This design was run with a modified .lib file in place of the original IHP SG13G2 PDK's. Gate delays, capacitances and power were changed (see the excerpt below), so these are not the results of the original IHP SG13G2. The PDK's .lef, .gds and wire RC files are unchanged.

==> src/rtl/conf_mul_pkg.sv <==
// conf_mul_pkg: shared sizing and mask helpers for the
// configurable-precision multiplier.
package conf_mul_pkg;

  localparam int CNT_W = 32;
  localparam int MAX_W = 64;

  function automatic int prec_w(input int width);
    return $clog2(width) + 1;
  endfunction

  // Keeps the top p bits of a width-bit operand.
  function automatic logic [MAX_W-1:0] prec_mask(
    input int width,
    input int p
  );
    logic [MAX_W-1:0] full;
    full = {MAX_W{1'b1}} >> (MAX_W - width);
    return full & ~(full >> p);
  endfunction

endpackage

==> src/rtl/conf_int_mul_trunc.sv <==
// conf_int_mul_trunc: precision clamp, operand masking and
// approximate-flag generation ahead of the first pipe stage.
module conf_int_mul_trunc
  import conf_mul_pkg::*;
#(
  parameter int DW     = 32,
  parameter int OW     = 32,
  parameter int PREC_W = 6
) (
  input  logic [DW-1:0]     a,
  input  logic [DW-1:0]     b,
  input  logic [PREC_W-1:0] prec,
  input  logic              acc__sel,
  output logic [DW-1:0]     a_m,
  output logic [DW-1:0]     b_m,
  output logic              apx
);

  logic [PREC_W-1:0] p;
  logic [DW-1:0]     m;

  always_comb begin
    p = prec;
    if (prec > PREC_W'(OW)) p = PREC_W'(OW);
    if (acc__sel) p = PREC_W'(DW);
    m = DW'(prec_mask(DW, int'(p)));
  end

  assign a_m = a & m;
  assign b_m = b & m;
  assign apx = p < PREC_W'(DW);

endmodule

==> src/rtl/conf_int_mul_pipe.sv <==
// conf_int_mul_pipe: pipelined configurable-precision multiplier.
// CONF_INT_MUL_PIPE_PERF_CNT_EN adds output handshake counters.
module conf_int_mul_pipe
  import conf_mul_pkg::*;
#(
  parameter  int DATA_PATH_BITWIDTH = 32,
  parameter  int OP_BITWIDTH        = 32,
  parameter  int PIPE_STAGES        = 2,
  localparam int PREC_W = prec_w(DATA_PATH_BITWIDTH)
) (
  input  logic                            clk,
  input  logic                            rst,
  input  logic                            in_valid,
  output logic                            in_ready,
  input  logic [DATA_PATH_BITWIDTH-1:0]   a,
  input  logic [DATA_PATH_BITWIDTH-1:0]   b,
  input  logic [PREC_W-1:0]               prec,
  input  logic                            acc__sel,
  output logic                            out_valid,
  input  logic                            out_ready,
  output logic [2*DATA_PATH_BITWIDTH-1:0] d,
  output logic                            d_apx_flag
`ifdef CONF_INT_MUL_PIPE_PERF_CNT_EN
  ,
  output logic [CNT_W-1:0]                cnt_total,
  output logic [CNT_W-1:0]                cnt_apx
`endif
);

  localparam int W  = DATA_PATH_BITWIDTH;
  localparam int H  = W / 2;
  localparam int PW = 2 * W;
  localparam int LW = W + H;
  localparam int UW = 2 * W - H;

  logic         adv;
  logic         take;
  logic         apx;
  logic [W-1:0] a_m;
  logic [W-1:0] b_m;

  assign adv      = !out_valid || out_ready;
  assign in_ready = adv;
  assign take     = in_valid && adv;

  conf_int_mul_trunc #(
    .DW     (W),
    .OW     (OP_BITWIDTH),
    .PREC_W (PREC_W)
  ) u_trunc (
    .a        (a),
    .b        (b),
    .prec     (prec),
    .acc__sel (acc__sel),
    .a_m      (a_m),
    .b_m      (b_m),
    .apx      (apx)
  );

  generate
    if (PIPE_STAGES == 1) begin : g_one
      always_ff @(posedge clk) begin
        if (rst) begin
          out_valid  <= 1'b0;
          d          <= '0;
          d_apx_flag <= 1'b0;
        end else if (adv) begin
          out_valid <= take;
          if (take) begin
            d          <= PW'(a_m) * PW'(b_m);
            d_apx_flag <= apx;
          end
        end
      end
    end else begin : g_multi
      localparam int N = PIPE_STAGES - 1;

      logic          s1_v;
      logic          s1_f;
      logic [LW-1:0] pp_lo;
      logic [UW-1:0] pp_hi;
      logic [PW-1:0] sum;
      logic [N-1:0]  v;
      logic [N-1:0]  f;
      logic [PW-1:0] p_q [N];

      // Stage 1 holds two half-width partial products.
      assign sum = (PW'(pp_hi) << H) + PW'(pp_lo);

      always_ff @(posedge clk) begin
        if (rst) begin
          s1_v  <= 1'b0;
          s1_f  <= 1'b0;
          pp_lo <= '0;
          pp_hi <= '0;
          v     <= '0;
          f     <= '0;
          for (int i = 0; i < N; i++) p_q[i] <= '0;
        end else if (adv) begin
          s1_v <= take;
          if (take) begin
            s1_f  <= apx;
            pp_lo <= LW'(a_m) * LW'(b_m[H-1:0]);
            pp_hi <= UW'(a_m) * UW'(b_m[W-1:H]);
          end
          v[0] <= s1_v;
          if (s1_v) begin
            p_q[0] <= sum;
            f[0]   <= s1_f;
          end
          for (int i = 1; i < N; i++) begin
            v[i] <= v[i-1];
            if (v[i-1]) begin
              p_q[i] <= p_q[i-1];
              f[i]   <= f[i-1];
            end
          end
        end
      end

      assign out_valid  = v[N-1];
      assign d          = p_q[N-1];
      assign d_apx_flag = f[N-1];
    end
  endgenerate

`ifdef CONF_INT_MUL_PIPE_PERF_CNT_EN
  always_ff @(posedge clk) begin
    if (rst) begin
      cnt_total <= '0;
      cnt_apx   <= '0;
    end else if (out_valid && out_ready) begin
      if (cnt_total != '1)
        cnt_total <= cnt_total + CNT_W'(1);
      if (d_apx_flag && cnt_apx != '1)
        cnt_apx <= cnt_apx + CNT_W'(1);
    end
  end
`endif

endmodule

==> config.mk <==
export PLATFORM = ihp-sg13g2
export DESIGN_NAME = conf_int_mul_pipe
export DESIGN_NICKNAME = d
export VERILOG_FILES = /design/src/rtl/conf_mul_pkg.sv /design/src/rtl/conf_int_mul_trunc.sv /design/src/rtl/conf_int_mul_pipe.sv
export SDC_FILE = /design/constraint.sdc
export NUM_CORES = 2
export LEC_CHECK = 0
export BUFFER_PORTS_ARGS = -buffer_cell sg13g2_buf_2
export CAP_MARGIN = 20
export CORE_AREA = 20 20 585 588
export DETAILED_ROUTE_END_ITERATION = 16
export DIE_AREA = 0 0 605 608
export GPL_TIMING_DRIVEN = 0
export LIB_FILES = /design/modified/sg13g2_stdcell_typ_1p20V_25C.lib
export PLACE_DENSITY = 0.56
export SETUP_SLACK_MARGIN = 0.1
export SLEW_MARGIN = 25
export SYNTH_ARGS = -nofsm -noshare
export SYNTH_HDL_FRONTEND = slang
export SYNTH_SLANG_ARGS = --single-unit
==> constraint.sdc <==
create_clock -name clk -period 9.5 [get_ports clk]
set_input_delay 1.425 -clock clk [delete_from_list [all_inputs] [get_ports clk]]
set_output_delay 1.425 -clock clk [all_outputs]
set_load 0.05 [all_outputs]
==> ihp-sg13g2_excerpts/config.mk <==
# Excerpt of ihp-sg13g2/config.mk
# A value set with ?= is a default, which the design's own settings replace.
export DONT_USE_CELLS += \
sg13g2_lgcp_1 \
sg13g2_sighold \
sg13g2_slgcp_1 \
sg13g2_dfrbp_2
export IO_PLACER_V ?= Metal2
export IO_PLACER_H ?= Metal3
export CORE_MARGIN ?= 17.5
export PLACE_DENSITY ?= 0.65
export MIN_ROUTING_LAYER    ?= Metal2
export MAX_ROUTING_LAYER    ?= Metal5
==> ihp-sg13g2_excerpts/tech.lef <==
# Excerpt of ihp-sg13g2/lef/sg13g2_tech.lef
LAYER Metal2
  TYPE ROUTING ;
  DIRECTION VERTICAL ;
  PITCH 0.48 ;
  WIDTH 0.20 ;
END Metal2
LAYER Metal3
  TYPE ROUTING ;
  DIRECTION HORIZONTAL ;
  PITCH 0.42 ;
  WIDTH 0.20 ;
END Metal3
LAYER Metal4
  TYPE ROUTING ;
  DIRECTION VERTICAL ;
  PITCH 0.48 ;
  WIDTH 0.20 ;
END Metal4
LAYER Metal5
  TYPE ROUTING ;
  DIRECTION HORIZONTAL ;
  PITCH 0.42 ;
  WIDTH 0.20 ;
END Metal5
# Excerpt of ihp-sg13g2/lef/sg13g2_stdcell.lef
SITE CoreSite
  CLASS CORE ;
  SIZE 0.48 BY 3.78 ;
END CoreSite
==> ihp-sg13g2_excerpts/setRC.tcl <==
# Excerpt of ihp-sg13g2/setRC.tcl
# kohm/um and pF/um, for estimates until the routed wires are extracted.
set_layer_rc -layer Metal2 -resistance 2.53519E-03 -capacitance 1.69121E-04
set_layer_rc -layer Metal3 -resistance 1.54329E-03 -capacitance 1.82832E-04
set_layer_rc -layer Metal4 -resistance 6.31424E-04 -capacitance 1.66454E-04
set_layer_rc -layer Metal5 -resistance 6.84051E-04 -capacitance 8.57431E-05
set_wire_rc -signal -resistance 2.07259E-03 -capacitance 1.73072E-04
set_wire_rc -clock -resistance 2.48603E-03 -capacitance 1.44812E-04
==> ihp-sg13g2_excerpts/modified/cells.lib <==
/* Modified .lib (not the original IHP SG13G2 values) */
/* Excerpt of the modified library that the flow read. It holds, for a selection of cell families,
   the type with the most instances after synthesis. Some cells of the worst setup path after
   synthesis are included. Delay tables are given for some arcs of that path, cut to the rows and
   columns near its slews and loads. Of an arc's conditions, only those that set its delay on the
   path are kept. The other tables are samples, cut to their first index points. Other cells,
   attributes and tables are omitted. */
/* /design/modified/sg13g2_stdcell_typ_1p20V_25C.lib (modified) */
library (sg13g2_stdcell_typ_1p20V_25C) {
  delay_model : table_lookup;
  capacitive_load_unit (1,pf);
  leakage_power_unit : "1pW";
  time_unit : "1ns";
  voltage_unit : "1V";
  input_threshold_pct_fall : 50;
  input_threshold_pct_rise : 50;
  nom_voltage : 1.2;
  output_threshold_pct_fall : 50;
  output_threshold_pct_rise : 50;
  slew_lower_threshold_pct_fall : 20;
  slew_lower_threshold_pct_rise : 20;
  slew_upper_threshold_pct_fall : 80;
  slew_upper_threshold_pct_rise : 80;
  power_lut_template (POWER_7x7ds1) {
    variable_1 : input_transition_time;
    variable_2 : total_output_net_capacitance;
  }
  lu_table_template (TIMING_DELAY_7x7ds1) {
    variable_1 : input_net_transition;
    variable_2 : total_output_net_capacitance;
  }
  power_lut_template (passive_POWER_7x1ds1) {
    variable_1 : input_transition_time;
  }
  cell (sg13g2_a21o_1) {
    area : 12.7008;
    pin (X) {
      direction : "output";
      function : "((A1*A2)+B1)";
      timing () {
        related_pin : "B1";
        timing_sense : positive_unate;
        timing_type : combinational;
        when : "(A1 * !A2)";
        cell_fall (TIMING_DELAY_7x7ds1) {
          index_1 ("0.0186, 0.0966");
          index_2 ("0.001, 0.0234");
          values ( \
            "0.161351, 0.277008", \
            "0.219365, 0.335688" \
          );
        }
      }
    }
    pin (A1) {
      direction : "input";
      capacitance : 0.00263605;
    }
    pin (A2) {
      direction : "input";
      capacitance : 0.00272312;
    }
    pin (B1) {
      direction : "input";
      capacitance : 0.00255268;
    }
  }
  cell (sg13g2_a21oi_1) {
    area : 9.072;
    cell_leakage_power : 77.8444;
    pin (Y) {
      direction : "output";
      function : "!((A1*A2)+B1)";
    }
    pin (A1) {
      direction : "input";
      capacitance : 0.0029235;
    }
    pin (A2) {
      direction : "input";
      capacitance : 0.00295801;
    }
    pin (B1) {
      direction : "input";
      capacitance : 0.00279194;
    }
  }
  cell (sg13g2_a221oi_1) {
    area : 14.5152;
    pin (Y) {
      direction : "output";
      function : "!((A1*A2)+(B1*B2)+C1)";
      timing () {
        related_pin : "A2";
        timing_sense : negative_unate;
        timing_type : combinational;
        when : "(A1 * B1 * !B2 * !C1)";
        cell_rise (TIMING_DELAY_7x7ds1) {
          index_1 ("0.0186, 0.0966, 0.174");
          index_2 ("0.001, 0.0234, 0.039");
          values ( \
            "0.212332, 0.569719, 0.815361", \
            "0.26651, 0.626147, 0.87216", \
            "0.303315, 0.668067, 0.914472" \
          );
        }
      }
    }
    pin (A1) {
      direction : "input";
      capacitance : 0.00287755;
    }
    pin (A2) {
      direction : "input";
      capacitance : 0.0029124;
    }
    pin (B1) {
      direction : "input";
      capacitance : 0.00283679;
    }
    pin (B2) {
      direction : "input";
      capacitance : 0.00292997;
    }
    pin (C1) {
      direction : "input";
      capacitance : 0.00277022;
    }
  }
  cell (sg13g2_and2_1) {
    area : 9.072;
    cell_leakage_power : 93.5748;
    pin (X) {
      direction : "output";
      function : "(A*B)";
      timing () {
        related_pin : "A";
        timing_sense : positive_unate;
        timing_type : combinational;
        cell_rise (TIMING_DELAY_7x7ds1) {
          index_1 ("0.0186, 0.0966");
          index_2 ("0.001, 0.0234");
          values ( \
            "0.078894, 0.160748", \
            "0.1172, 0.200212" \
          );
        }
      }
    }
    pin (A) {
      direction : "input";
      capacitance : 0.00272054;
    }
    pin (B) {
      direction : "input";
      capacitance : 0.00271365;
    }
  }
  cell (sg13g2_buf_1) {
    area : 7.2576;
    cell_leakage_power : 78.3251;
    pin (X) {
      direction : "output";
      function : "A";
    }
    pin (A) {
      direction : "input";
      capacitance : 0.0024671;
    }
  }
  cell (sg13g2_buf_4) {
    area : 14.5152;
    pin (X) {
      direction : "output";
      function : "A";
      timing () {
        related_pin : "A";
        timing_sense : positive_unate;
        timing_type : combinational;
        cell_rise (TIMING_DELAY_7x7ds1) {
          index_1 ("0.0186, 0.0966");
          index_2 ("0.001, 0.0936");
          values ( \
            "0.124718, 0.257791", \
            "0.198109, 0.333263" \
          );
        }
      }
    }
    pin (A) {
      direction : "input";
      capacitance : 0.00403534;
    }
  }
  cell (sg13g2_dfrbpq_1) {
    area : 48.9888;
    cell_leakage_power : 459.464;
    pin (Q) {
      direction : "output";
      function : "IQ";
      timing () {
        related_pin : "CLK";
        timing_sense : non_unate;
        timing_type : rising_edge;
        cell_rise (TIMING_DELAY_7x7ds1) {
          index_1 ("0.0186, 0.0966");
          index_2 ("0.001, 0.0234, 0.039");
          values ( \
            "0.231342, 0.327903, 0.392011", \
            "0.286947, 0.384359, 0.448638" \
          );
        }
      }
    }
    pin (CLK) {
      direction : "input";
      capacitance : 0.00332362;
      internal_power () {
        rise_power (passive_POWER_7x1ds1) {
          index_1 ("0.0186, 0.0966, 0.174");
          values ( \
            "0.013698, 0.013219, 0.0132518" \
          );
        }
      }
    }
    pin (D) {
      direction : "input";
      capacitance : 0.00170354;
    }
    pin (RESET_B) {
      direction : "input";
      capacitance : 0.00610399;
    }
    ff (IQ,IQN) {
      clear : "RESET_B'";
      clocked_on : "CLK";
      next_state : "D";
    }
  }
  cell (sg13g2_inv_1) {
    area : 5.4432;
    cell_leakage_power : 54.1828;
    pin (Y) {
      direction : "output";
      function : "!(A)";
      timing () {
        related_pin : "A";
        timing_sense : negative_unate;
        timing_type : combinational;
        cell_rise (TIMING_DELAY_7x7ds1) {
          index_1 ("0.0186, 0.0966, 0.174");
          index_2 ("0.001, 0.0234");
          values ( \
            "0.0396899, 0.163851", \
            "0.0768785, 0.245841", \
            "0.0954564, 0.310788" \
          );
        }
      }
    }
    pin (A) {
      direction : "input";
      capacitance : 0.00344094;
    }
  }
  cell (sg13g2_mux2_1) {
    area : 18.144;
    cell_leakage_power : 263.583;
    pin (X) {
      direction : "output";
      function : "(!S*A0)+(S*A1)";
      timing () {
        related_pin : "S";
        timing_sense : positive_unate;
        timing_type : combinational;
        when : "(!A0 * A1)";
        cell_fall (TIMING_DELAY_7x7ds1) {
          index_1 ("0.0186, 0.0966");
          index_2 ("0.001, 0.0234");
          values ( \
            "0.18724, 0.301198", \
            "0.239986, 0.354339" \
          );
        }
      }
    }
    pin (A0) {
      direction : "input";
      capacitance : 0.00278055;
    }
    pin (A1) {
      direction : "input";
      capacitance : 0.00288461;
    }
    pin (S) {
      direction : "input";
      capacitance : 0.00505031;
    }
  }
  cell (sg13g2_nand2_1) {
    area : 7.2576;
    cell_leakage_power : 83.683;
    pin (Y) {
      direction : "output";
      function : "!(A*B)";
      internal_power () {
        related_pin : "B";
        rise_power (POWER_7x7ds1) {
          index_1 ("0.0186, 0.0966, 0.174");
          index_2 ("0.001, 0.0234");
          values ( \
            "0.00253196, 0.00272346", \
            "0.00233394, 0.00254677", \
            "0.00248495, 0.00246672" \
          );
        }
      }
    }
    pin (A) {
      direction : "input";
      capacitance : 0.00294365;
    }
    pin (B) {
      direction : "input";
      capacitance : 0.00303768;
    }
  }
  cell (sg13g2_nand2b_2) {
    area : 14.5152;
    pin (Y) {
      direction : "output";
      function : "!(!A_N*B)";
      timing () {
        related_pin : "A_N";
        timing_sense : positive_unate;
        timing_type : combinational;
        cell_fall (TIMING_DELAY_7x7ds1) {
          index_1 ("0.0186, 0.0966");
          index_2 ("0.001, 0.0468");
          values ( \
            "0.11032, 0.246585", \
            "0.160327, 0.296887" \
          );
        }
      }
    }
    pin (A_N) {
      direction : "input";
      capacitance : 0.00224367;
    }
    pin (B) {
      direction : "input";
      capacitance : 0.00572797;
    }
  }
  cell (sg13g2_nor2_1) {
    area : 7.2576;
    cell_leakage_power : 48.0956;
    pin (Y) {
      direction : "output";
      function : "!(A+B)";
    }
    pin (A) {
      direction : "input";
      capacitance : 0.00413532;
    }
    pin (B) {
      direction : "input";
      capacitance : 0.00396992;
    }
  }
  cell (sg13g2_nor3_2) {
    area : 16.3296;
    pin (Y) {
      direction : "output";
      function : "!(A+B+C)";
      timing () {
        related_pin : "B";
        timing_sense : negative_unate;
        timing_type : combinational;
        cell_fall (TIMING_DELAY_7x7ds1) {
          index_1 ("0.0966, 0.174, 0.3294");
          index_2 ("0.001, 0.0468");
          values ( \
            "0.0556631, 0.132204", \
            "0.0715014, 0.169781", \
            "0.092603, 0.226557" \
          );
        }
      }
    }
    pin (A) {
      direction : "input";
      capacitance : 0.00783318;
    }
    pin (B) {
      direction : "input";
      capacitance : 0.00782245;
    }
    pin (C) {
      direction : "input";
      capacitance : 0.00757772;
    }
  }
  cell (sg13g2_o21ai_1) {
    area : 9.072;
    cell_leakage_power : 77.2504;
    pin (Y) {
      direction : "output";
      function : "!((A1+A2)*B1)";
      timing () {
        related_pin : "A2";
        timing_sense : negative_unate;
        timing_type : combinational;
        cell_fall (TIMING_DELAY_7x7ds1) {
          index_1 ("0.0186, 0.0966, 0.174, 0.3294");
          index_2 ("0.001, 0.0234");
          values ( \
            "0.0428614, 0.145704", \
            "0.0681965, 0.183928", \
            "0.0820457, 0.215441", \
            "0.098429, 0.266188" \
          );
        }
      }
    }
    pin (A1) {
      direction : "input";
      capacitance : 0.00320297;
    }
    pin (A2) {
      direction : "input";
      capacitance : 0.00317357;
    }
    pin (B1) {
      direction : "input";
      capacitance : 0.00304915;
    }
  }
  cell (sg13g2_or2_1) {
    area : 9.072;
    cell_leakage_power : 132.129;
    pin (X) {
      direction : "output";
      function : "(A+B)";
      timing () {
        related_pin : "A";
        timing_sense : positive_unate;
        timing_type : combinational;
        cell_rise (TIMING_DELAY_7x7ds1) {
          index_1 ("0.0186, 0.0966, 0.174");
          index_2 ("0.001, 0.0234");
          values ( \
            "0.0704584, 0.152926", \
            "0.116913, 0.200035", \
            "0.146871, 0.23108" \
          );
        }
      }
    }
    pin (A) {
      direction : "input";
      capacitance : 0.00288844;
    }
    pin (B) {
      direction : "input";
      capacitance : 0.00268763;
    }
  }
  cell (sg13g2_tiehi) {
    area : 7.2576;
    cell_leakage_power : 34.259;
    pin (L_HI) {
      direction : "output";
      function : "1";
    }
  }
  cell (sg13g2_xnor2_1) {
    area : 14.5152;
    cell_leakage_power : 165.552;
    pin (Y) {
      direction : "output";
      function : "!(A^B)";
      timing () {
        related_pin : "A";
        timing_sense : non_unate;
        timing_type : combinational;
        cell_rise (TIMING_DELAY_7x7ds1) {
          index_1 ("0.0186, 0.0966");
          index_2 ("0.001, 0.0234, 0.039");
          values ( \
            "0.0669072, 0.22929, 0.339907", \
            "0.100783, 0.268857, 0.379921" \
          );
        }
      }
      internal_power () {
        related_pin : "B";
        rise_power (POWER_7x7ds1) {
          index_1 ("0.0186, 0.0966, 0.174");
          index_2 ("0.001, 0.0234, 0.039");
          values ( \
            "0.0121706, 0.01212, 0.0118439", \
            "0.0116547, 0.0118959, 0.0118373", \
            "0.0116633, 0.0119173, 0.0118331" \
          );
        }
      }
    }
    pin (A) {
      direction : "input";
      capacitance : 0.00567801;
    }
    pin (B) {
      direction : "input";
      capacitance : 0.00513919;
    }
  }
}
(results with the modified .lib)
Yosys cells after proc, flatten, opt, wreduce, memory -nomap -nowiden

Memory sizes are Yosys's and may differ from the RTL's.
Index checks and enable logic that the tools add are counted.
Widths: inputs -> output; s select.

Register bits: 100
Bits in read-only memories: 0
RAM bits: 64
Output and inout port bits: 67
Latch bits: 0
Memories: 1
Bits of input ports: 75

Shifts and indexed selects: 1
Equality and inequality tests: 0
$lt $le $gt $ge: 2
Bitwise logic cells: 3
Reductions and logical operators: 6
Muxes and demuxes: 10
Divide/modulo/power cells: 0
Add/subtract/negate cells: 1
Multiply operators: 2

Memories:

| name        | depth | width | read ports | clocked after memory_dff | write ports | RTL line                | text |
|---|---|---|---|---|---|---|---|
| g_multi.p_q | 1     | 64    | 1          | 0                        | 1           | conf_int_mul_pipe.sv:85 | `logic [PW-1:0] p_q [N];` |

Operators with widths:

| operator              | number |
|---|---|
| $mul 32x16->48        | 2 |
| $add 64x48->64        | 1 |
| $and 32x32->32        | 2 |
| $mux 64               | 1 |
| $reduce_or 64->1      | 1 |
| $not 32->32           | 1 |
| $shr 32x6->32 const A | 1 |
| $mux 6                | 2 |
| $mux 1                | 7 |
| $gt 6x6->1 const B    | 1 |
| $lt 6x6->1 const B    | 1 |
| $reduce_and 2->1      | 2 |
| $logic_and 1x1->1     | 1 |
| $logic_not 1->1       | 1 |
| $logic_or 1x1->1      | 1 |

Logic depth before layout (Yosys ltp)

Depth after elaboration: 7
Mapped depth: 50

Hierarchy

Synthesis repeated with hierarchy kept, for this count alone.

Cells, all modules: 9251
Area total of the unflattened synthesis: 100195.0 µm²

Modules (own cells, without submodules):

| module             | area each (µm²) | cells an instance | instances | sequential area each (µm²) |
|---|---|---|---|---|
| conf_int_mul_pipe  | 98895.9         | 9114              | 1         | 8034.2 |
| conf_int_mul_trunc | 1299.1          | 137               | 1         | 0.0 |

Worst setup path after synthesis

No wires, ideal clock.

Path type: in2reg
From: in prec[1]
To: reg g_multi.pp_hi[47]
Setup time: 242 ps
Required time: 9258 ps
Stages on the path: 45
Arrival: 9754 ps
Slack: -496 ps
Path through: buf_16 o21ai_1 buf_8 a221oi_1 buf_8 o21ai_1 buf_8 mux2_1 a221oi_1 a22oi_1 buf_4 nand2b_2 a21o_1 buf_8 a221oi_1 nor4_2 mux2_1 a21o_1 (+9 left out) a21oi_2 nor4_2 o21ai_1 buf_4 a21o_2 a21oi_2 o21ai_1 a21o_1 buf_4 a221oi_1 nor3_2 a21oi_2 nor3_2 o21ai_1 buf_4 a21oi_2 a21o_1 a221oi_1

Longest elaborated chain between the ends: 7
Elaborated cells on any way between the ends: 8
Those cells by class: 1 x mul; 1 x order compare; 1 x shift; 2 x mux; 3 x bitwise

RTL lines:

| item                              | RTL line                                           | text |
|---|---|---|
| from (decl)                       | conf_int_mul_pipe.sv:17                            | `input logic [PREC_W-1:0] prec,` |
| $gt 6x6->1                        | conf_int_mul_trunc.sv:24                           | `if (prec > PREC_W'(OW)) p = PREC_W'(OW);` |
| $mux 6 (*)                        | conf_int_mul_trunc.sv:24                           |  |
| $mux 6 (*)                        | conf_int_mul_trunc.sv:25                           | `if (acc__sel) p = PREC_W'(DW);` |
| $shr 32x6->32 (*)                 | conf_mul_pkg.sv:19                                 | `return full & ~(full >> p);` |
| $not 32->32 (*)                   | conf_mul_pkg.sv:19                                 |  |
| $and 32x32->32 (on tied branches) | conf_int_mul_trunc.sv:29, conf_int_mul_trunc.sv:30 |  |
| $mul 32x16->48 (*)                | conf_int_mul_pipe.sv:104                           | `pp_hi <= UW'(a_m) * UW'(b_m[W-1:H]);` |
| to (signal assigned)              | conf_int_mul_pipe.sv:104                           |  |
| to (decl)                         | conf_int_mul_pipe.sv:81                            | `logic [UW-1:0] pp_hi;` |

Mark *: on every way between the ends. The rest lies on a longest branch, timed or not.
A chain may end at the register's enable or synchronous reset.

Final worst setup path

From: in prec[1]
To: reg g_multi.pp_hi[40]

Same word-level chain as after synthesis.

Use of the excerpt's cells after synthesis

Cells by type:

| library cell                  | number | area (µm²) |
|---|---|---|
| nand2_1                       | 1503   | 10908.2 |
| xnor2_1                       | 1380   | 20031.0 |
| nor2_1                        | 1041   | 7555.2 |
| o21ai_1                       | 743    | 6740.5 |
| buf_1                         | 673    | 4884.4 |
| a21oi_1                       | 672    | 6096.4 |
| a21o_1                        | 230    | 2921.2 |
| inv_1                         | 230    | 1251.9 |
| dfrbpq_1                      | 164    | 8034.2 |
| and2_1                        | 163    | 1478.7 |
| or2_1                         | 126    | 1143.1 |
| buf_4                         | 111    | 1611.2 |
| a221oi_1                      | 80     | 1161.2 |
| mux2_1                        | 31     | 562.5 |
| nor3_2                        | 4      | 65.3 |
| nand2b_2                      | 1      | 14.5 |
| tiehi                         | 1      | 7.3 |
| types not in the excerpt (25) | 1790   | 20957.2 |
| all cells                     | 8943   | 95423.8 |

Worst setup path after synthesis, arc by arc

No wires, ideal clock.

Path type: in2reg
Input arrival: 1.4250 ns

Arc by arc:

| library cell   | arc    | edges      | input slew (ns) | load capacitance (pF) | cell delay (ns) |
|---|---|---|---|---|---|
| buf_16         | A->X   | rise->rise | 0.0000          | 0.0245                | 0.0909 |
| o21ai_1        | A1->Y  | rise->fall | 0.0339          | 0.0092                | 0.0947 |
| buf_8          | A->X   | fall->fall | 0.0804          | 0.0199                | 0.1746 |
| a221oi_1       | A2->Y  | fall->rise | 0.0442          | 0.0095                | 0.3659 |
| buf_8          | A->X   | rise->rise | 0.3361          | 0.0282                | 0.2934 |
| o21ai_1        | B1->Y  | rise->fall | 0.0736          | 0.0092                | 0.0923 |
| buf_8          | A->X   | fall->fall | 0.0846          | 0.0208                | 0.1787 |
| mux2_1         | S->X   | fall->fall | 0.0451          | 0.0028                | 0.2145 |
| a221oi_1       | B1->Y  | fall->rise | 0.0614          | 0.0088                | 0.3231 |
| a22oi_1        | B1->Y  | rise->fall | 0.3200          | 0.0039                | 0.2144 |
| buf_4          | A->X   | fall->fall | 0.1621          | 0.0251                | 0.2431 |
| nand2b_2       | A_N->Y | fall->fall | 0.0688          | 0.0083                | 0.1643 |
| (+21 left out) | n/a    | n/a        | n/a             | n/a                   | n/a |
| o21ai_1        | A2->Y  | rise->fall | 0.0993          | 0.0056                | 0.0924 |
| a21o_1         | A1->X  | fall->fall | 0.0694          | 0.0039                | 0.2142 |
| buf_4          | A->X   | fall->fall | 0.0544          | 0.0151                | 0.1574 |
| a221oi_1       | C1->Y  | fall->rise | 0.0490          | 0.0078                | 0.2206 |
| nor3_2         | B->Y   | rise->fall | 0.3073          | 0.0163                | 0.1327 |
| a21oi_2        | B1->Y  | fall->rise | 0.0929          | 0.0078                | 0.1550 |
| nor3_2         | B->Y   | rise->fall | 0.1246          | 0.0061                | 0.0708 |
| o21ai_1        | A2->Y  | fall->rise | 0.0473          | 0.0042                | 0.1006 |
| buf_4          | A->X   | rise->rise | 0.0892          | 0.0168                | 0.2142 |
| a21oi_2        | A1->Y  | rise->fall | 0.0649          | 0.0025                | 0.1001 |
| a21o_1         | B1->X  | fall->fall | 0.0644          | 0.0029                | 0.2051 |
| a221oi_1       | B2->Y  | fall->rise | 0.0504          | 0.0017                | 0.2243 |

Arrival: 9.7542 ns
Required time: 9.2584 ns
Slack: -0.4958 ns

(results with the modified .lib)
==> summary.md <==
| Metric | Value |
|---|---|
| Clock transition at the registers of the reported paths | `40 ps` |
| Share of post-route cells with drive strength above 1 | `0.101` |
| Total length of routed Metal4 wires | `51.2 mm` |
| Post-placement setup slack | `-5220 ps` |
| CTS tree | `built` |
| Number of cells in the design after placement | `9501` |
| Total half-perimeter wirelength after legalization and detailed placement | `296 mm` |
| Starting density of the core | `0.300` |
| Run status | `finished, violations left` |
| CTS sink cnt | `164` |
| Total of max-cap violations | `0` |
| Clock period minus final worst setup slack | `11550 ps` |
| CP peak stage delay | `410 ps` |
| Fin area | `106000 um2` |
| Routed length on Metal2 | `146 mm` |
| Worst setup path category | `in2reg` |
| Kind of path behind the tightest hold check | `reg2reg` |
| Count of routing violations after the opening detailed-route iteration | `5455` |
| Via count of the first global-routing pass | `58241` |
| Drt wl/cell | `35.3 um` |
| Synth-to-Final Area Change | `11.5%` |
| TritonCTS buffer count | `41` |
| Final total power | `20.6 mW` |
| Highest fanout seen on the critical path | `8` |
| Worst EP required | `9830 ps` |
| Final Hold Slack | `413 ps` |
| Critical hold path startpoint | `g_multi.p_q[0][18]` |
| Post-synthesis sequential area ratio | `0.0842` |
| RR Startpoint | `g_multi.pp_lo[16]` |
| Router iterations before antenna repair | `5` |
| Cell area after synthesis | `95400 um2` |
| Deepest clock path buffer count | `3` |
| Number of warnings issued by yosys | `1` |
| Maximum operating frequency | `86.5 MHz` |
| Setup TNS | `-46410 ps` |
| R2R depth | `45` |
| Final setup margin | `-2050 ps` |
| Cell type contributing the most total cell area after synthesis | `sg13g2_xnor2_1` |
| Gate Count Post-Synth | `8943` |
| Critical Path Start | `prec[1]` |
| Root buffer selected by CTS | `sg13g2_buf_16` |
| Number of pins with negative max-slew slack in the final report | `0` |
| Register-to-register path setup slack | `990 ps` |
| Violated checks | `setup timing` |
| Wire length reported by the detailed router | `345 mm` |
| IR Drop Worst-Case VDD | `0.00977 V` |
| Area contributors post-synth | `sg13g2_xnor2_1, sg13g2_nand2_1, sg13g2_dfrbpq_1` |
| First-pass GRT wire length | `474 mm` |
| Final setup skew | `7.20 ps` |
| Setup repair after global routing missed its margin | `yes` |
| I/O Pins | `142` |
| Weighted congestion reported at the end of routability-driven placement | `0.565` |
| Total length of routed Metal3 wires | `143 mm` |
| Headroom to the max-slew limit | `0.613` |
| Number of hold-repair buffers added at the cts stage | `0` |
| CP max-delay cell | `sg13g2_buf_2` |
| Category of the worst setup path capture point | `flip-flop` |
| Portion of the clock cycle consumed by the worst path in the final layout | `1.22` |
| Antenna violations before repair | `15` |
| Die width | `605 um` |
| Final core utilization | `0.335` |
| Worst Tran Pin Value | `970 ps` |
| Overflow left after global routing | `0` |
| Mean post-synth cell area | `10.7 um2` |
| Core area | `318000 um2` |
| Signal arrival time at the worst endpoint | `11880 ps` |
| End of the critical path | `g_multi.pp_hi[40]` |
| Final setup vio count | `43` |
| H-tree level count | `5` |
| Number of remaining DRC errors | `0` |
| Post-layout instance count excluding filler cells | `9779` |
| Fill cells | `22008` |
| Number of cell rows | `149` |
| Max-fanout violation count | `0` |
| Terminus of the critical flop-to-flop path | `g_multi.p_q[0][63]` |
| Number of distinct library cells after synthesis | `42` |
| Number of register bits inferred by synthesis | `164` |
| Count of endpoints failing hold in the final timing report | `0` |
| Layout Nets | `9840` |
| ANT nets after route | `0` |
| Y dimension of the die | `608 um` |
| Power per cell area | `193 nW/um2` |
| GRT Total Usage | `0.116` |
| Critical path startpoint category | `input port` |
| Tap Cells | `0` |
| Static power due to leakage | `8310 nW` |
| Port Buffer Count | `81` |
| Drt via density | `6.47` |
| Via count | `63256` |
| Largest net degree at the start of global routing | `9` |
| Yosys top cell area share | `0.210` |
| Die outline area | `368000 um2` |
| Clock Latency Late Sink | `550 ps` |
| Placed Area | `99600 um2` |
| Most used flip-flop cell after synthesis | `sg13g2_dfrbpq_1` |
==> layer usage <==
| metal | share of wire | global-route usage |
|---|---|---|
| Metal4 | 0.15 | 0.0381 |
| Metal3 | 0.41 | 0.177 |
| Metal2 | 0.42 | 0.255 |
| Metal5 | 0.013 | 0.00353 |
==> state kept, by name, indices dropped and copies added (netlist names) <==
signal         flops
out_valid          1
g_multi.pp_lo     48
g_multi.p_q       64
g_multi.s1_f       1
d_apx_flag         1
g_multi.s1_v       1
g_multi.pp_hi     48
==> synthesized netlist by cell type (all sizes together), types with 123 or more instances <==
| cell type | number |
|---|---|
| xnor2 | 1380 |
| and2 | 163 |
| nand3 | 221 |
| o21ai | 743 |
| nor3 | 123 |
| dfrbpq | 164 |
| xor2 | 481 |
| a21oi | 701 |
| a21o | 232 |
| buf | 1080 |
| nand2b | 163 |
| nand2 | 1511 |
| nor2 | 1045 |
| inv | 232 |
| nor2b | 125 |
| or2 | 126 |
==> kinds of logic after synthesis <==
| logic type | Yosys count | synth area share |
|---|---|---|
| AOI/OAI and AO/OA | 1876 | 0.196 |
| DFF | 164 | 0.0842 |
| buffers and inverters | 1313 | 0.120 |
| muxes | 32 | 0.00610 |
| xor gates and xnor gates | 1861 | 0.283 |
| and+or+nand+nor | 3696 | 0.311 |
| other | 1 | 0.0000761 |
==> how the worst min path moves through the flow <==
stage,endpoint,slack [ps],depth (start not counted)
floorplan,g_multi.pp_lo[15],410,2
global placement,g_multi.p_q[0][47],400,2
detailed placement,g_multi.p_q[0][47],400,2
CTS,g_multi.p_q[0][47],420,2
global route,g_multi.p_q[0][29],430,2
finish,g_multi.p_q[0][18],410,2
==> power breakdown <==
group	switching, mW	internal (mW)	total (mW)
Clock	0.291	0.838	1.14
Sequential	0.0370	1.47	1.51
Combinational	9.55	8.36	17.9
Total	9.88	10.7	20.6
==> cell usage in the layout, fill, tap and decap left out, types with 176 or more instances in the layout <==
cell,count
sg13g2_nor2_1,1032
sg13g2_inv_1,231
sg13g2_a21oi_1,575
sg13g2_nand3_1,221
sg13g2_a21o_1,227
sg13g2_buf_4,176
sg13g2_o21ai_1,743
sg13g2_buf_2,387
sg13g2_nand2_1,1460
sg13g2_buf_1,994
sg13g2_xnor2_1,1380
sg13g2_xor2_1,481
==> critical path, delay by kind of cell <==
| kind | cells | cell delay [ps] |
|---|---|---|
| buf+inv | 15 | 3700 |
| compound gates | 20 | 4530 |
| xor+xnor | 7 | 1320 |
| simple gates | 5 | 870 |
==> area by class of cell <==
cell class | count | area (um2) | area share
diodes | 4 | 21.8 | 0.000205
plain buffers | 1070 | 10600 | 0.0995
clock buffers | 41 | 1860 | 0.0175
clock inverters | 12 | 65.3 | 0.000614
inverters | 232 | 1300 | 0.0122
multi-input cells | 7465 | 76800 | 0.722
flip-flops and latches | 164 | 8030 | 0.0755
tie cells | 164 | 1190 | 0.0112
repair buffers | 627 | 6490 | 0.0611
==> timing repair <==
item / CTS / global route
gates resized for setup: 443 / 177
setup buffers: 185 / 91
pin swaps: 159 / 190
endpoints found under the setup margin: 72 / 60
hold endpoints to repair: 0 / 0
No activity file was read; power rests on OpenSTA's default activity.
